$ cat src/rtl/alu_issue_queue.sv
// Instruction FIFO feeding an accumulator ALU one instruction at a time, with the
// ALU result returned on a valid/ready port once the ALU latency has elapsed.
module alu_issue_queue #(
    parameter int         DEPTH   = 8,
    parameter int         WIDTH   = 8,
    parameter int         ALU_LAT = 1,
    parameter logic [3:0] IDLE_OP = 4'h0
) (
    input  logic                       clk,
    input  logic                       rst_n,
    input  logic                       in_valid,
    output logic                       in_ready,
    input  logic [3:0]                 in_opcode,
    input  logic [WIDTH-1:0]           in_a,
    input  logic [WIDTH-1:0]           in_b,
    output logic [3:0]                 alu_opcode,
    output logic [WIDTH-1:0]           alu_a,
    output logic [WIDTH-1:0]           alu_b,
    input  logic [WIDTH-1:0]           alu_result,
    output logic                       out_valid,
    input  logic                       out_ready,
    output logic [WIDTH-1:0]           out_data,
    output logic [3:0]                 out_opcode,
    output logic [$clog2(DEPTH+1)-1:0] count,
    output logic                       busy,
    output logic                       err_illegal
);
    localparam int AW = $clog2(DEPTH);
    localparam int CW = $clog2(DEPTH+1);
    localparam int LW = (ALU_LAT > 1) ? $clog2(ALU_LAT) : 1;

    localparam logic [1:0] S_IDLE  = 2'd0;
    localparam logic [1:0] S_ISSUE = 2'd1;
    localparam logic [1:0] S_WAIT  = 2'd2;
    localparam logic [1:0] S_RESP  = 2'd3;

    typedef struct packed {
        logic [3:0]       opcode;
        logic [WIDTH-1:0] a;
        logic [WIDTH-1:0] b;
    } instr_t;

    localparam instr_t IDLE_INSTR = '{opcode: IDLE_OP, a: '0, b: '0};

    instr_t           mem_q [DEPTH];
    instr_t           head, iss_q, iss_d;
    logic [AW-1:0]    wr_ptr_q, wr_ptr_d, rd_ptr_q, rd_ptr_d;
    logic [CW-1:0]    count_q, count_d;
    logic [1:0]       state_q, state_d;
    logic [3:0]       op_q, op_d;
    logic [LW-1:0]    wait_cnt_q, wait_cnt_d;
    logic             out_valid_q, out_valid_d;
    logic [WIDTH-1:0] out_data_q, out_data_d;
    logic [3:0]       out_opcode_q, out_opcode_d;
    logic             err_q, err_d;
    logic             push, pop, head_legal;

    assign in_ready   = (count_q < CW'(DEPTH));
    assign push       = in_valid && in_ready;
    assign head       = mem_q[rd_ptr_q];
    assign head_legal = (head.opcode <= 4'd8);

    always_comb begin
        state_d      = state_q;
        iss_d        = IDLE_INSTR;
        op_d         = op_q;
        wait_cnt_d   = wait_cnt_q;
        out_valid_d  = out_valid_q;
        out_data_d   = out_data_q;
        out_opcode_d = out_opcode_q;
        err_d        = 1'b0;
        pop          = 1'b0;
        case (state_q)
            S_IDLE: begin
                if (count_q != '0) begin
                    pop = 1'b1;
                    if (head_legal) begin
                        iss_d   = head;
                        op_d    = head.opcode;
                        state_d = S_ISSUE;
                    end else begin
                        err_d = 1'b1;
                    end
                end
            end
            S_ISSUE: begin
                wait_cnt_d = '0;
                state_d    = S_WAIT;
            end
            S_WAIT: begin
                if (wait_cnt_q == LW'(ALU_LAT-1)) begin
                    out_data_d   = alu_result;
                    out_opcode_d = op_q;
                    out_valid_d  = 1'b1;
                    state_d      = S_RESP;
                end else begin
                    wait_cnt_d = wait_cnt_q + 1'b1;
                end
            end
            default: begin
                if (out_ready) begin
                    out_valid_d = 1'b0;
                    // An illegal head is left for IDLE to discard and flag.
                    if (count_q != '0 && head_legal) begin
                        pop     = 1'b1;
                        iss_d   = head;
                        op_d    = head.opcode;
                        state_d = S_ISSUE;
                    end else begin
                        state_d = S_IDLE;
                    end
                end
            end
        endcase
        rd_ptr_d = rd_ptr_q + AW'(pop);
        wr_ptr_d = wr_ptr_q + AW'(push);
        count_d  = count_q + CW'(push) - CW'(pop);
    end

    always_ff @(posedge clk) begin
        if (push) mem_q[wr_ptr_q] <= '{opcode: in_opcode, a: in_a, b: in_b};
    end

    always_ff @(posedge clk or negedge rst_n) begin
        if (!rst_n) begin
            state_q      <= S_IDLE;
            iss_q        <= IDLE_INSTR;
            op_q         <= '0;
            wait_cnt_q   <= '0;
            out_valid_q  <= 1'b0;
            out_data_q   <= '0;
            out_opcode_q <= '0;
            err_q        <= 1'b0;
            rd_ptr_q     <= '0;
            wr_ptr_q     <= '0;
            count_q      <= '0;
        end else begin
            state_q      <= state_d;
            iss_q        <= iss_d;
            op_q         <= op_d;
            wait_cnt_q   <= wait_cnt_d;
            out_valid_q  <= out_valid_d;
            out_data_q   <= out_data_d;
            out_opcode_q <= out_opcode_d;
            err_q        <= err_d;
            rd_ptr_q     <= rd_ptr_d;
            wr_ptr_q     <= wr_ptr_d;
            count_q      <= count_d;
        end
    end

    assign alu_opcode  = iss_q.opcode;
    assign alu_a       = iss_q.a;
    assign alu_b       = iss_q.b;
    assign out_valid   = out_valid_q;
    assign out_data    = out_data_q;
    assign out_opcode  = out_opcode_q;
    assign count       = count_q;
    assign busy        = (state_q != S_IDLE) || (count_q != '0);
    assign err_illegal = err_q;
endmodule

$ cat config.mk
export PLATFORM = ihp-sg13g2
export DESIGN_NAME = alu_issue_queue
export DESIGN_NICKNAME = d
export VERILOG_FILES = /design/src/rtl/alu_issue_queue.sv
export SDC_FILE = /design/constraint.sdc
export NUM_CORES = 1
export LEC_CHECK = 0
export BUFFER_PORTS_ARGS = -buffer_cell sg13g2_buf_2
export CORE_UTILIZATION = 50
export DETAILED_ROUTE_END_ITERATION = 6
export PLACE_DENSITY = 0.71
export SYNTH_ARGS = -nofsm -noshare
export SYNTH_HDL_FRONTEND = slang
export SYNTH_SLANG_ARGS = --single-unit
export TNS_END_PERCENT = 100
$ cat constraint.sdc
create_clock -name clk -period 1.8 [get_ports clk]
set_clock_uncertainty 0.1 [all_clocks]
set_input_delay 0.09 -clock clk [delete_from_list [all_inputs] [get_ports clk]]
set_output_delay 0.09 -clock clk [all_outputs]
set_load 0.02 [all_outputs]
==> results.md, run 1 <==
* Final HPWL DP at 20300 um
* Gr usage total at 0.0766
* CP Max Fanout at 8
* # Taps at 0
* Vias at about 5300
* P_int at about 14 mW
* Nets@finish at about 940
* Synth Register Bits at 210
* Post-synthesis cell count at approximately 610
* WP data arrival at between 1.5 and 2 ns
* Critical Path Source Type: register
* Core area at ~33000 um^2
* First-pass GRT wire length at between 40000 and 50000 um
* DRC Markers at 0
* IO Pins at 72
* CP peak stage delay at approximately 0.40 ns
* Antenna violations before repair at 0
* Worst slew margin at 0.812
* Max clock buf depth at 3
* Hold Crit Class: reg -> reg
* Fin. Hold Viols at 0
* Delay-heaviest family, CP: buffers and inverters
* Setup crit end kind: register
* P_sw at 3.59 mW
* Vias in the first global route at between 5000 and 6000
* Worst EP required at around 1.9 ns
* Row count at 48
* Metal3 Use GR at 0.120
* Gr ovfl total at 0
* GPL Wtd Cong at 0.452
* Setup bufs post-CTS at 0
* Post-DR wirelength/cell at 30.5 um
* GR Util Metal4 at 0
* Sequential power share at 0.536
* Slew Limit Fails at 0
* Buffers added on ports at 71
* Number of inserted diodes at 0
* Crit-path slowest cell: buf_1
* Routed WL at 27600 um
* Synth Cell Area at 16900 um^2
* Buf+Inv Stages, Crit Path at 3
* CP Cell Sequence: buf_2, buf_1, buf_1, mux4_1, nor2b_1, a21oi_1, nor2_2
* Period Utilization, post-route at 0.932
* Synth cell types at 31
* Number of max-cap violations at 0
* Fin crit period at 1.68 ns
* Chip width at between 200 and 250 um
* Clock root buffer: buf_8
* Syn. warnings at 1
* CTS clk-pin slew, worst paths at approximately 0.030 ns
* CTS tree: done
* Clock Sinks at 210
* Gr busiest metal: Metal2
* Post-route ant nets at 0
* Clock power frac at 0.221
* Die Ht at 219 um
* Vias per Instance at a little under 6
* DRT iter0 DRCs at 202
* Later-pin clock latency in the skew report at about 0.3 ns
* P_leak at 955 nW
* Die ar. at about 48000 um^2
* Outcome: finished clean
* Pins over their fanout limit at 0
* RSZ-0062 raised after global routing: false
* Tightest Pin Transition at between 0.4 and 0.5 ns
* Grt Metal2 use at 0.194
* Setup TNS at 0 ns
* Share of layout cells above drive strength 1 at 0.169
* Syn_area_per_cell at roughly 28 um^2
* Final setup fails at 0
* Sw frac at 0.207
* Setup CP Type: reg -> reg
* Seq/Total Area, Yosys at 0.610
* Hold Slack at between 0.2 and 0.25 ns
* Max VDD drop at around 13000 uV
* Num CTS Buffers at 32
* Combinational power share at 0.243
* Maximum number of pins on one net before global-route repair at 9
* Power Density at 845 nW/um^2
* H-tree level count at 2
* Area Growth Syn to Fin at 21.6%
* Achievable frequency at about 0.60 GHz
* Fin util at 0.617
* DRT Pass-1 Iters at 4
* Initial core utilization at 0.507
* Critical Path Most Common Cell: buf_1
[synth_stat cells]
master    count  share of area
a21o_1        1        0.00075
nor2b_2       2         0.0015
or4_1         1        0.00086
mux4_1       40          0.090
xnor2_1       7         0.0060
buf_1        50          0.022
nor2_2       19          0.012
nor4_1        2         0.0013
buf_16        3         0.0081
nand2b_1      3         0.0016
nor4_2        1         0.0013
mux2_1      180           0.19
xor2_1        3         0.0026
nand3_1       3         0.0016
o21ai_1       4         0.0022
nor2b_1      18         0.0097
inv_1         7         0.0023
or3_1         2         0.0015
dfrbpq_1    210           0.61
and4_1        1        0.00086
a21oi_1      17         0.0091
tiehi         1        0.00043
a22oi_1       1        0.00064
buf_4         3         0.0026
nor2_1        6         0.0026
nor3_1        6         0.0032
nand2_1       9         0.0039
buf_8         3         0.0042
buf_2         1        0.00054
or2_1         1        0.00054
mux2_2        2         0.0024
[cells by family (layout without fill, tap and decap cells)]
kind of cell / after synthesis / count (layout) / share of synthesized area
XOR/XNOR: 10 / 10 / 0.00861
AO/OA/AOI/OAI: 23 / 23 / 0.0127
multiplexers: 222 / 222 / 0.286
flip-flops: 210 / 210 / 0.610
buffers and inverters: 67 / 204 / 0.0392
AND/OR/NAND/NOR: 74 / 74 / 0.0427
other: 1 / 160 / 0.000430
[flip-flops by register name, summed over array words and instances, names as in the netlist]
signal       flops
out_opcode       4
out_valid        1
err_illegal      1
rd_ptr_q         3
alu_b            8
out_data         8
op_q             4
wr_ptr_q         3
alu_opcode       4
alu_a            8
mem_q          160
count            4
state_q          2
[final cells by class]
type                       count  area, um^2
fill                        1518       12800
sequential                   210       10300
multi-input combinational    329        5910
timing repair buffer         163        1690
clock buffer                  34        1430
tie                          160        1160
inverter                       7        38.1
[metal layers]
metal,vias to the layer above,wire length [um]
Metal2,2428,15600
Metal4,0,105
Metal5,-,0
Metal3,30,11900
Metal1,2804,-
[worst paths after layout]
| path | slack (ns) | to | depth (start not counted) | from |
|---|---|---|---|---|
| min in group asynchronous | 0.30 | out_opcode[2]$_DFFE_PN0P_ | 2 | rst_n |
| max in group asynchronous | 0.82 | count[1]$_DFF_PN0_ | 4 | rst_n |
| setup reg to reg | 0.12 | alu_b[7]$_DFF_PN0_ | 7 | rd_ptr_q[0]$_DFF_PN0_ |
| setup / recovery | 0.12 | alu_b[7]$_DFF_PN0_ | 7 | rd_ptr_q[0]$_DFF_PN0_ |
| hold / removal | 0.21 | out_valid$_DFFE_PN0P_ | 1 | out_valid$_DFFE_PN0P_ |
| hold reg to reg | 0.21 | out_valid$_DFFE_PN0P_ | 1 | out_valid$_DFFE_PN0P_ |
[power by group through the flow]
stage / Clock, mW / Combinational (mW) / Sequential [mW]
2_1_floorplan: 0 / 3.44 / 9.26
3_3_place_gp: 0 / 4.10 / 9.26
3_5_place_dp: 0 / 4.17 / 9.35
4_1_cts: 3.89 / 4.24 / 9.29
5_1_grt: 4.02 / 4.52 / 9.41
6_report: 3.84 / 4.21 / 9.28
[repair_timing]
item                      CTS  global route
hold endpoints to repair  176             0
hold buffers               31             0
resized for setup           0             0
[per-stage QoR]
stage	power [mW]	cell area (um^2)	setup slack (ns)	cells
2_1_floorplan	12.7	18000	0.297	766
3_3_place_gp	13.4	18600	0.113	838
3_5_place_dp	13.5	18600	0.107	838
4_1_cts	17.4	20500	0.102	903
5_1_grt	18.0	20500	0.0229	903
6_report	17.3	20500	0.122	903
[cell usage in the layout (no fill, tap or decap), types with 3 or more instances in the layout]
| cell type | n |
|---|---|
| a21oi_1 | 17 |
| buf_1 | 37 |
| buf_16 | 29 |
| buf_2 | 91 |
| buf_8 | 8 |
| dfrbpq_1 | 210 |
| dlygate4sd3_1 | 31 |
| inv_1 | 7 |
| mux2_1 | 180 |
| mux4_1 | 40 |
| nand2_1 | 9 |
| nand2b_1 | 3 |
| nand3_1 | 3 |
| nor2_1 | 6 |
| nor2_2 | 19 |
| nor2b_1 | 18 |
| nor3_1 | 6 |
| o21ai_1 | 4 |
| tiehi | 160 |
| xnor2_1 | 7 |
| xor2_1 | 3 |
[worst reg2reg max path, stage by stage, from the launching register on]
cell and delay [ns]:
dfrbpq_1 0.18, buf_2 0.14, buf_1 0.19, buf_1 0.40, mux4_1 0.34, nor2b_1 0.08, a21oi_1 0.10, nor2_2 0.04
(Power assumes the default switching activity.)
==> run 2, diff against run 1 <==
- ABC_AREA: unset -> 1
- RECOVER_POWER: unset -> 25
==> run 2 against run 1 <==
Effect of this change:
- hold slack worse by 0.20 ns
- largest power group unchanged
- clock power about the same
- core utilization is 1.5 points higher
- setup slack got worse by 0.035 ns
- first-iteration DRC count grew 59%
- total power is 7.4% higher
- final area increased by 3.4%
- critical endpoint is now count[2]$_DFF_PN0_
- cell count increased by 53%
==> results.md, run 2 <==
* Gr ovfl total at 0 (unchanged)
* Initial core utilization at 0.513 (+0.00565)
* Setup crit end kind: register
* Fin util at 0.631 (+0.0146)
* Number of max-cap violations at 0 (unchanged)
* Die Ht at 221 um (+0.91%)
* Later-pin clock latency in the skew report at 0.30 ns (about the same)
* Buffers added on ports at 71 (unchanged)
* RSZ-0062 raised after global routing: true
* Hold Crit Class: in -> reg
* Worst R2R Start: rd_ptr_q[2]$_DFF_PN0_
* P_leak at 914 nW (-4.3%)
* Chip width at 221 um (+0.91%)
* Routed WL at 31300 um (+14%)
* Vias in the first global route at 7735 (+31%)
* CTS tree: done
* Max reg flops at 160 (unchanged)
* Hold Path Origin: in_a[3]
* CP Launch Point: rd_ptr_q[2]$_DFF_PN0_
* Commonest non-fill, non-tap cell in the layout: o21ai_1
* Crit-path slowest cell: dfrbpq_2
* Critical Path Most Common Cell: nand2_2
* Clock root buffer: buf_8
* Antenna violations before repair at 0 (unchanged)
* Area Growth Syn to Fin at 23.2%
* Fin crit period at 1.71 ns (+0.0354 ns)
* Synth top area cells: dfrbpq_1 60%, o21ai_1 11%, nand2_1 7.1%
* Achievable frequency at 0.584 GHz (-2.1%)
* Vias at 7620 (+45%)
* Num CTS Buffers at 32 (unchanged)
* Period Utilization, post-route at 0.952 (+0.0196)
* Post-synthesis cell count at 1028 (+69%)
* Synth Register Bits at 210 (unchanged)
* First-pass GRT wire length at 49400 um (+15%)
* Register area at 10300 um^2 (about the same)
* Commonest cells after routing, fill and taps aside: 216 x o21ai_1, 208 x dfrbpq_1, 164 x nand2_1
* Number of inserted diodes at 0 (unchanged)
* Syn_area_per_cell at 16.8 um^2 (-40%)
* Gr usage total at 0.0847 (+0.00810)
* Max VDD drop at 12000 uV (-9.5%)
* GPL Wtd Cong at 0.463 (+2.5%)
* DRT iter0 DRCs at 322 (+59%)
* Outcome: finished clean
* Power Density at 877 nW/um^2 (+3.9%)
* CP Cell Sequence: buf_8, nor2_2, nor2_1, nand2_1, nand3_1, nand2_2, nand3_1, nand2_2, nand3_1, nand2_2, nand2_2, xnor2_1, nand2_2, nand2_2, nand2_2, nand2_1
* Final HPWL DP at 22500 um (+11%)
* Post-route ant nets at 0 (unchanged)
* CP peak stage delay at 0.24 ns (-0.16 ns)
* DRC Markers at 0 (unchanged)
* Maximum number of pins on one net before global-route repair at 9 (unchanged)
* Seq/Total Area, Yosys at 0.597 (-0.0130)
* Tightest Pin Transition at 0.324 ns (-0.149 ns)
* # Taps at 0 (unchanged)
* Main synth FF type: dfrbpq_1
* Vias per Instance at 5.53 (-5.1%)
* Synth cell types at 29 (-6.5%)
* Die ar. at 48700 um^2 (+1.8%)
* Critical Path Source Type: register
* Largest area contributor in the netlist: dfrbpq_1
* Pins over their fanout limit at 0 (unchanged)
* Top reg by flops: mem_q
* Commonest cells post-synth: 216 x o21ai_1, 210 x dfrbpq_1, 169 x nand2_1, 111 x inv_1, 101 x a21oi_1
* Post-DR wirelength/cell at 22.7 um (-26%)
* Final setup fails at 0 (unchanged)
* WP data arrival at 1.79 ns (+0.03 ns)
* CP Max Fanout at 8 (unchanged)
* Max clock buf depth at 3 (unchanged)
* Synth Cell Area at 17200 um^2 (+2.2%)
* Syn. warnings at 1 (unchanged)
* IO Pins at 72 (unchanged)
* CTS clk-pin slew, worst paths at 0.03 ns (about the same)
* Fin. Hold Viols at 0 (unchanged)
* Core area at 33600 um^2 (+1.0%)
* Nets@finish at 1410 (+51%)
* Clock Sinks at 210 (unchanged)
* DRT Pass-1 Iters at 4 (unchanged)
* Slew Limit Fails at 0 (unchanged)
* H-tree level count at 2 (unchanged)
* Worst slew margin at 0.871 (+0.0594)
* Setup TNS at 0 ns (unchanged)
* Area of the multi-input gates at 5680 um^2 (-4.0%)
* Row count at 48 (unchanged)
* Fillers at 1677 (+10%)
* Setup CP Type: reg -> reg
* Top cell type's share of synthesized area at 0.597 (-0.0130)
* Share of layout cells above drive strength 1 at 0.0878 (-0.0816)
* Most frequent cell after synthesis: o21ai_1
* Worst EP required at 1.88 ns (about the same)
## run 2: cell count changes after synthesis, sizes merged, moves of 17 or more
cell and change:
a21oi +87, inv +107, mux2 -170, mux4 -40
nand2 +171, nand3 +50, nor2b -17, o21ai +212
## run 2: layer usage
| layer | GRT usage | routed length (um) |
|---|---|---|
| Metal2 | 0.202 | 16500 |
| Metal5 | 0 | 0 |
| Metal4 | 0.000992 | 572 |
| Metal3 | 0.141 | 14200 |
## run 2: cells by family after synthesis
logic type / count (synthesis) / share of synthesized area
compound gates: 325 / 0.173
xor+xnor: 8 / 0.00674
buf+inv: 181 / 0.0751
flops: 210 / 0.597
mux: 12 / 0.0126
other cells: 1 / 0.000421
simple gates: 291 / 0.135
## run 2: layout make-up
type | count | area share
sequential | 210 | 0.485
multi-input combinational | 636 | 0.267
inverter | 114 | 0.0304
clock buffer | 34 | 0.0675
tie | 160 | 0.0547
timing repair buffer | 224 | 0.0950
## run 2: critical path: cells and delay by family, from the launching register on
family        cells  cell delay (ns)
xor+xnor          1             0.14
flops             1             0.24
buf+inv           1             0.12
simple gates     14             1.01
## run 2: final timing paths
path,endpoint,slack [ns],cells past startpoint
setup / recovery,count[2]$_DFF_PN0_,0.09,16
hold / removal,mem_q[5][11]$_DFFE_PP_,0.01,3
setup reg to reg,count[2]$_DFF_PN0_,0.09,16
hold reg to reg,mem_q[6][1]$_DFFE_PP_,0.18,2
max in group asynchronous,alu_b[2]$_DFF_PN0_,0.65,4
min in group asynchronous,rd_ptr_q[0]$_DFF_PN0_,0.42,2
## run 2: repair_timing
item	in CTS	in global routing
endpoints found under the setup margin	6	30
gates resized for setup	1	15
endpoints found under the hold margin	36	0
setup buffers	0	21
hold buffers	19	0
pin swaps	0	13
## run 2: through the flow
stage	cells	power, mW	hold WS (ns)	area [um^2]	setup slack, ns
floorplan	1187	13.2	0.0870	18400	0.277
global placement	1304	14.4	0.164	19400	0.0635
detailed placement	1304	14.5	0.168	19400	-0.0336
CTS	1357	18.5	0.00103	21100	0.0267
global route	1378	19.5	0.00650	21200	-0.0408
finish	1378	18.6	0.0117	21200	0.0869
## run 2: where the power goes
part | internal (mW) | switching, mW
logic | 1.93 | 2.90
registers | 9.20 | 0.731
clock network | 2.53 | 1.33
==> run 3, diff against run 2 <==
--- a/config.mk
+++ b/config.mk
@@ -7,3 +7,2 @@
 export LEC_CHECK = 0
-export ABC_AREA = 1
 export BUFFER_PORTS_ARGS = -buffer_cell sg13g2_buf_2
==> constraint.sdc (replaced) <==
create_clock -name clk -period 1.8 [get_ports clk]
set_clock_uncertainty 0.1 [all_clocks]
set_input_delay 0.27 -clock clk [delete_from_list [all_inputs] [get_ports clk]]
set_output_delay 0.27 -clock clk [all_outputs]
set_load 0.02 [all_outputs]
==> run 3 against run 2 <==
Effect of this change:
- register-to-register slack better by 0.02 ns
- non-clock buffer count down 90
- wire length down 14%
- total power down 7.2%
- cell count down 37%
- sequential cell count unchanged
- maximum frequency up 1.0%
- largest cell class unchanged
- hold slack better by 0.054 ns
==> results.md, run 3 (synthesis results as in run 1) <==
* Vias per Instance at 5.83 (+5.4%)
* Sw frac at 0.207 (-0.0594)
* Crit-path slowest cell: buf_1
* Clock root buffer: buf_8
* Row count at 48 (unchanged)
* Setup bufs post-CTS at 0 (unchanged)
* Delay-heaviest family, CP: buffers and inverters
* Chip width at 219 um (-0.90%)
* DRT Pass-1 Iters at 4 (unchanged)
* Vias in the first global route at 5716 (-26%)
* Post-route setup slack at 0.104 ns (+0.0172 ns)
* IO Pins at 72 (unchanged)
* Gr ovfl total at 0 (unchanged)
* Nets@finish at 906 (-36%)
* Commonest cells after routing, fill and taps aside: 210 x dfrbpq_1, 180 x mux2_1, 160 x tiehi
* Post-route ant nets at 0 (unchanged)
* Maximum number of pins on one net before global-route repair at 9 (unchanged)
* Area Growth Syn to Fin at 18.8%
* Max VDD drop at 7410 uV (-38%)
* Share of layout cells above drive strength 1 at 0.151 (+0.0632)
* WP data arrival at 1.78 ns (about the same)
* CTS tree: done
* Fin. Hold Viols at 0 (unchanged)
* Max reg flops at 160 (unchanged)
* Setup CP Type: reg -> reg
* Fin util at 0.602 (-0.0289)
* Place WS at -0.0347 ns (-0.00110 ns)
* Clock Sinks at 210 (unchanged)
* Hold Crit Class: in -> reg
* First-pass GRT wire length at 41500 um (-16%)
* Fin crit period at 1.70 ns (-0.0172 ns)
* Outcome: finished clean
* Buffers added on ports at 71 (unchanged)
* RSZ-0062 raised after global routing: false
* CP Cell Sequence: buf_2, buf_1, mux4_1, nor2b_1, a21oi_1, nor2_2
* Combinational power share at 0.241 (-0.019)
* Routed WL at 26800 um (-14%)
* Later-pin clock latency in the skew report at 0.30 ns (about the same)
* Buf+Inv Stages, Crit Path at 2 (+1)
* Worst slew margin at 0.815 (-0.0556)
* DRT iter0 DRCs at 144 (-55%)
* Number of max-cap violations at 0 (unchanged)
* Reg2reg setup slack at 0.10 ns (+0.02 ns)
* Vias at 5095 (-33%)
* Setup crit end kind: register
* Period Utilization, post-route at 0.942 (-0.00956)
* Initial core utilization at 0.507 (-0.00565)
* Antenna violations before repair at 0 (unchanged)
* Die ar. at 47800 um^2 (-1.8%)
* CP Max Fanout at 8 (unchanged)
* Fillers at 1582 (-5.7%)
* H-tree level count at 2 (unchanged)
* Number of inserted diodes at 0 (unchanged)
* Num CTS Buffers at 32 (unchanged)
* DRC Markers at 0 (unchanged)
* Gr usage total at 0.0747 (-0.00998)
* Slew Limit Fails at 0 (unchanged)
* Sequential power share at 0.537 (+0.004)
* Max clock buf depth at 3 (unchanged)
* P_int at 13.7 mW (+0.27%)
* Pins over their fanout limit at 0 (unchanged)
* Core area at 33300 um^2 (-1.0%)
* Achievable frequency at 0.590 GHz (+1.0%)
* Final setup fails at 0 (unchanged)
* Power Density at 862 nW/um^2 (-1.8%)
* CP peak stage delay at 0.37 ns (+0.13 ns)
* Commonest non-fill, non-tap cell in the layout: dfrbpq_1
* Die Ht at 219 um (-0.90%)
* Worst EP required at 1.88 ns (about the same)
* Top reg by flops: mem_q
* P_sw at 3.58 mW (-28%)
* # Taps at 0 (unchanged)
* Tightest Pin Transition at 0.463 ns (+0.140 ns)
* CTS clk-pin slew, worst paths at 0.03 ns (about the same)
* Post-DR wirelength/cell at 30.7 um (+35%)
* Pwr Total at 17.3 mW (-7.2%)
* P_leak at 965 nW (+5.6%)
* Clock power frac at 0.222 (+0.015)
* Critical Path Source Type: register
* GPL Wtd Cong at 0.454 (-2.0%)
* Final HPWL DP at 19800 um (-12%)
run 3: cell count changes in the layout (fill, tap and decap cells not counted), sizes merged, moves of 50 or more:
cell / previous run / this run
a21oi: 104 / 17
buf: 239 / 168
inv: 114 / 7
mux2: 12 / 182
nand2: 180 / 9
nand3: 53 / 3
o21ai: 216 / 4
run 3: stage by stage:
step,TNS (ns),std cells,cell area (um^2),hold WS [ns]
2_1_floorplan,0,766,18000,0.187
3_3_place_gp,0,840,18600,0.199
3_5_place_dp,-0.244,840,18600,0.207
4_1_cts,0,874,20100,0.0500
5_1_grt,0,874,20000,0.0465
6_report,0,874,20000,0.0658
run 3: worst reg2reg max path, stage by stage, from the launching register on:
cell,delay [ns]
dfrbpq_1,0.31
buf_2,0.26
buf_1,0.37
mux4_1,0.33
nor2b_1,0.08
a21oi_1,0.09
nor2_2,0.04
run 3: area by class of cell:
| class | instances | area, um^2 | area share |
|---|---|---|---|
| timing repair buffer | 134 | 1210 | 0.0604 |
| sequential | 210 | 10300 | 0.513 |
| inverter | 7 | 38.1 | 0.00190 |
| clock buffer | 34 | 1430 | 0.0715 |
| tie | 160 | 1160 | 0.0579 |
| multi-input combinational | 329 | 5910 | 0.295 |
run 3: power groups by stage:
stage               combinational (mW)  clock (mW)  sequential (mW)
floorplan                         3.44           0             9.26
global placement                  4.13           0             9.27
detailed placement                4.20           0             9.34
CTS                               4.23        3.88             9.29
global route                      4.46        4.03             9.40
finish                            4.16        3.84             9.28
run 3: routing by layer:
metal	vias up	track usage	wire length, um
Metal1	2756	-	-
Metal2	2294	0.183	14700
Metal3	45	0.120	11800
Metal4	0	0.00175	322
Metal5	-	0	0
run 3: timing repair:
item,4_1_cts,5_1_grt
hold buffers,0,0
gates resized for setup,0,1
endpoints found under the setup margin,0,1
run 3: path summary, 6_finish.rpt:
kind,from,endpoint,cells after the start
min in group asynchronous,rst_n,alu_opcode[1]$_DFF_PN0_,1
max in group asynchronous,rst_n,alu_b[3]$_DFF_PN0_,3
setup / recovery,rd_ptr_q[0]$_DFF_PN0_,alu_b[4]$_DFF_PN0_,6
hold / removal,alu_result[4],out_data[4]$_DFFE_PN0P_,2
setup reg to reg,rd_ptr_q[0]$_DFF_PN0_,alu_b[4]$_DFF_PN0_,6
hold reg to reg,out_valid$_DFFE_PN0P_,out_valid$_DFFE_PN0P_,1
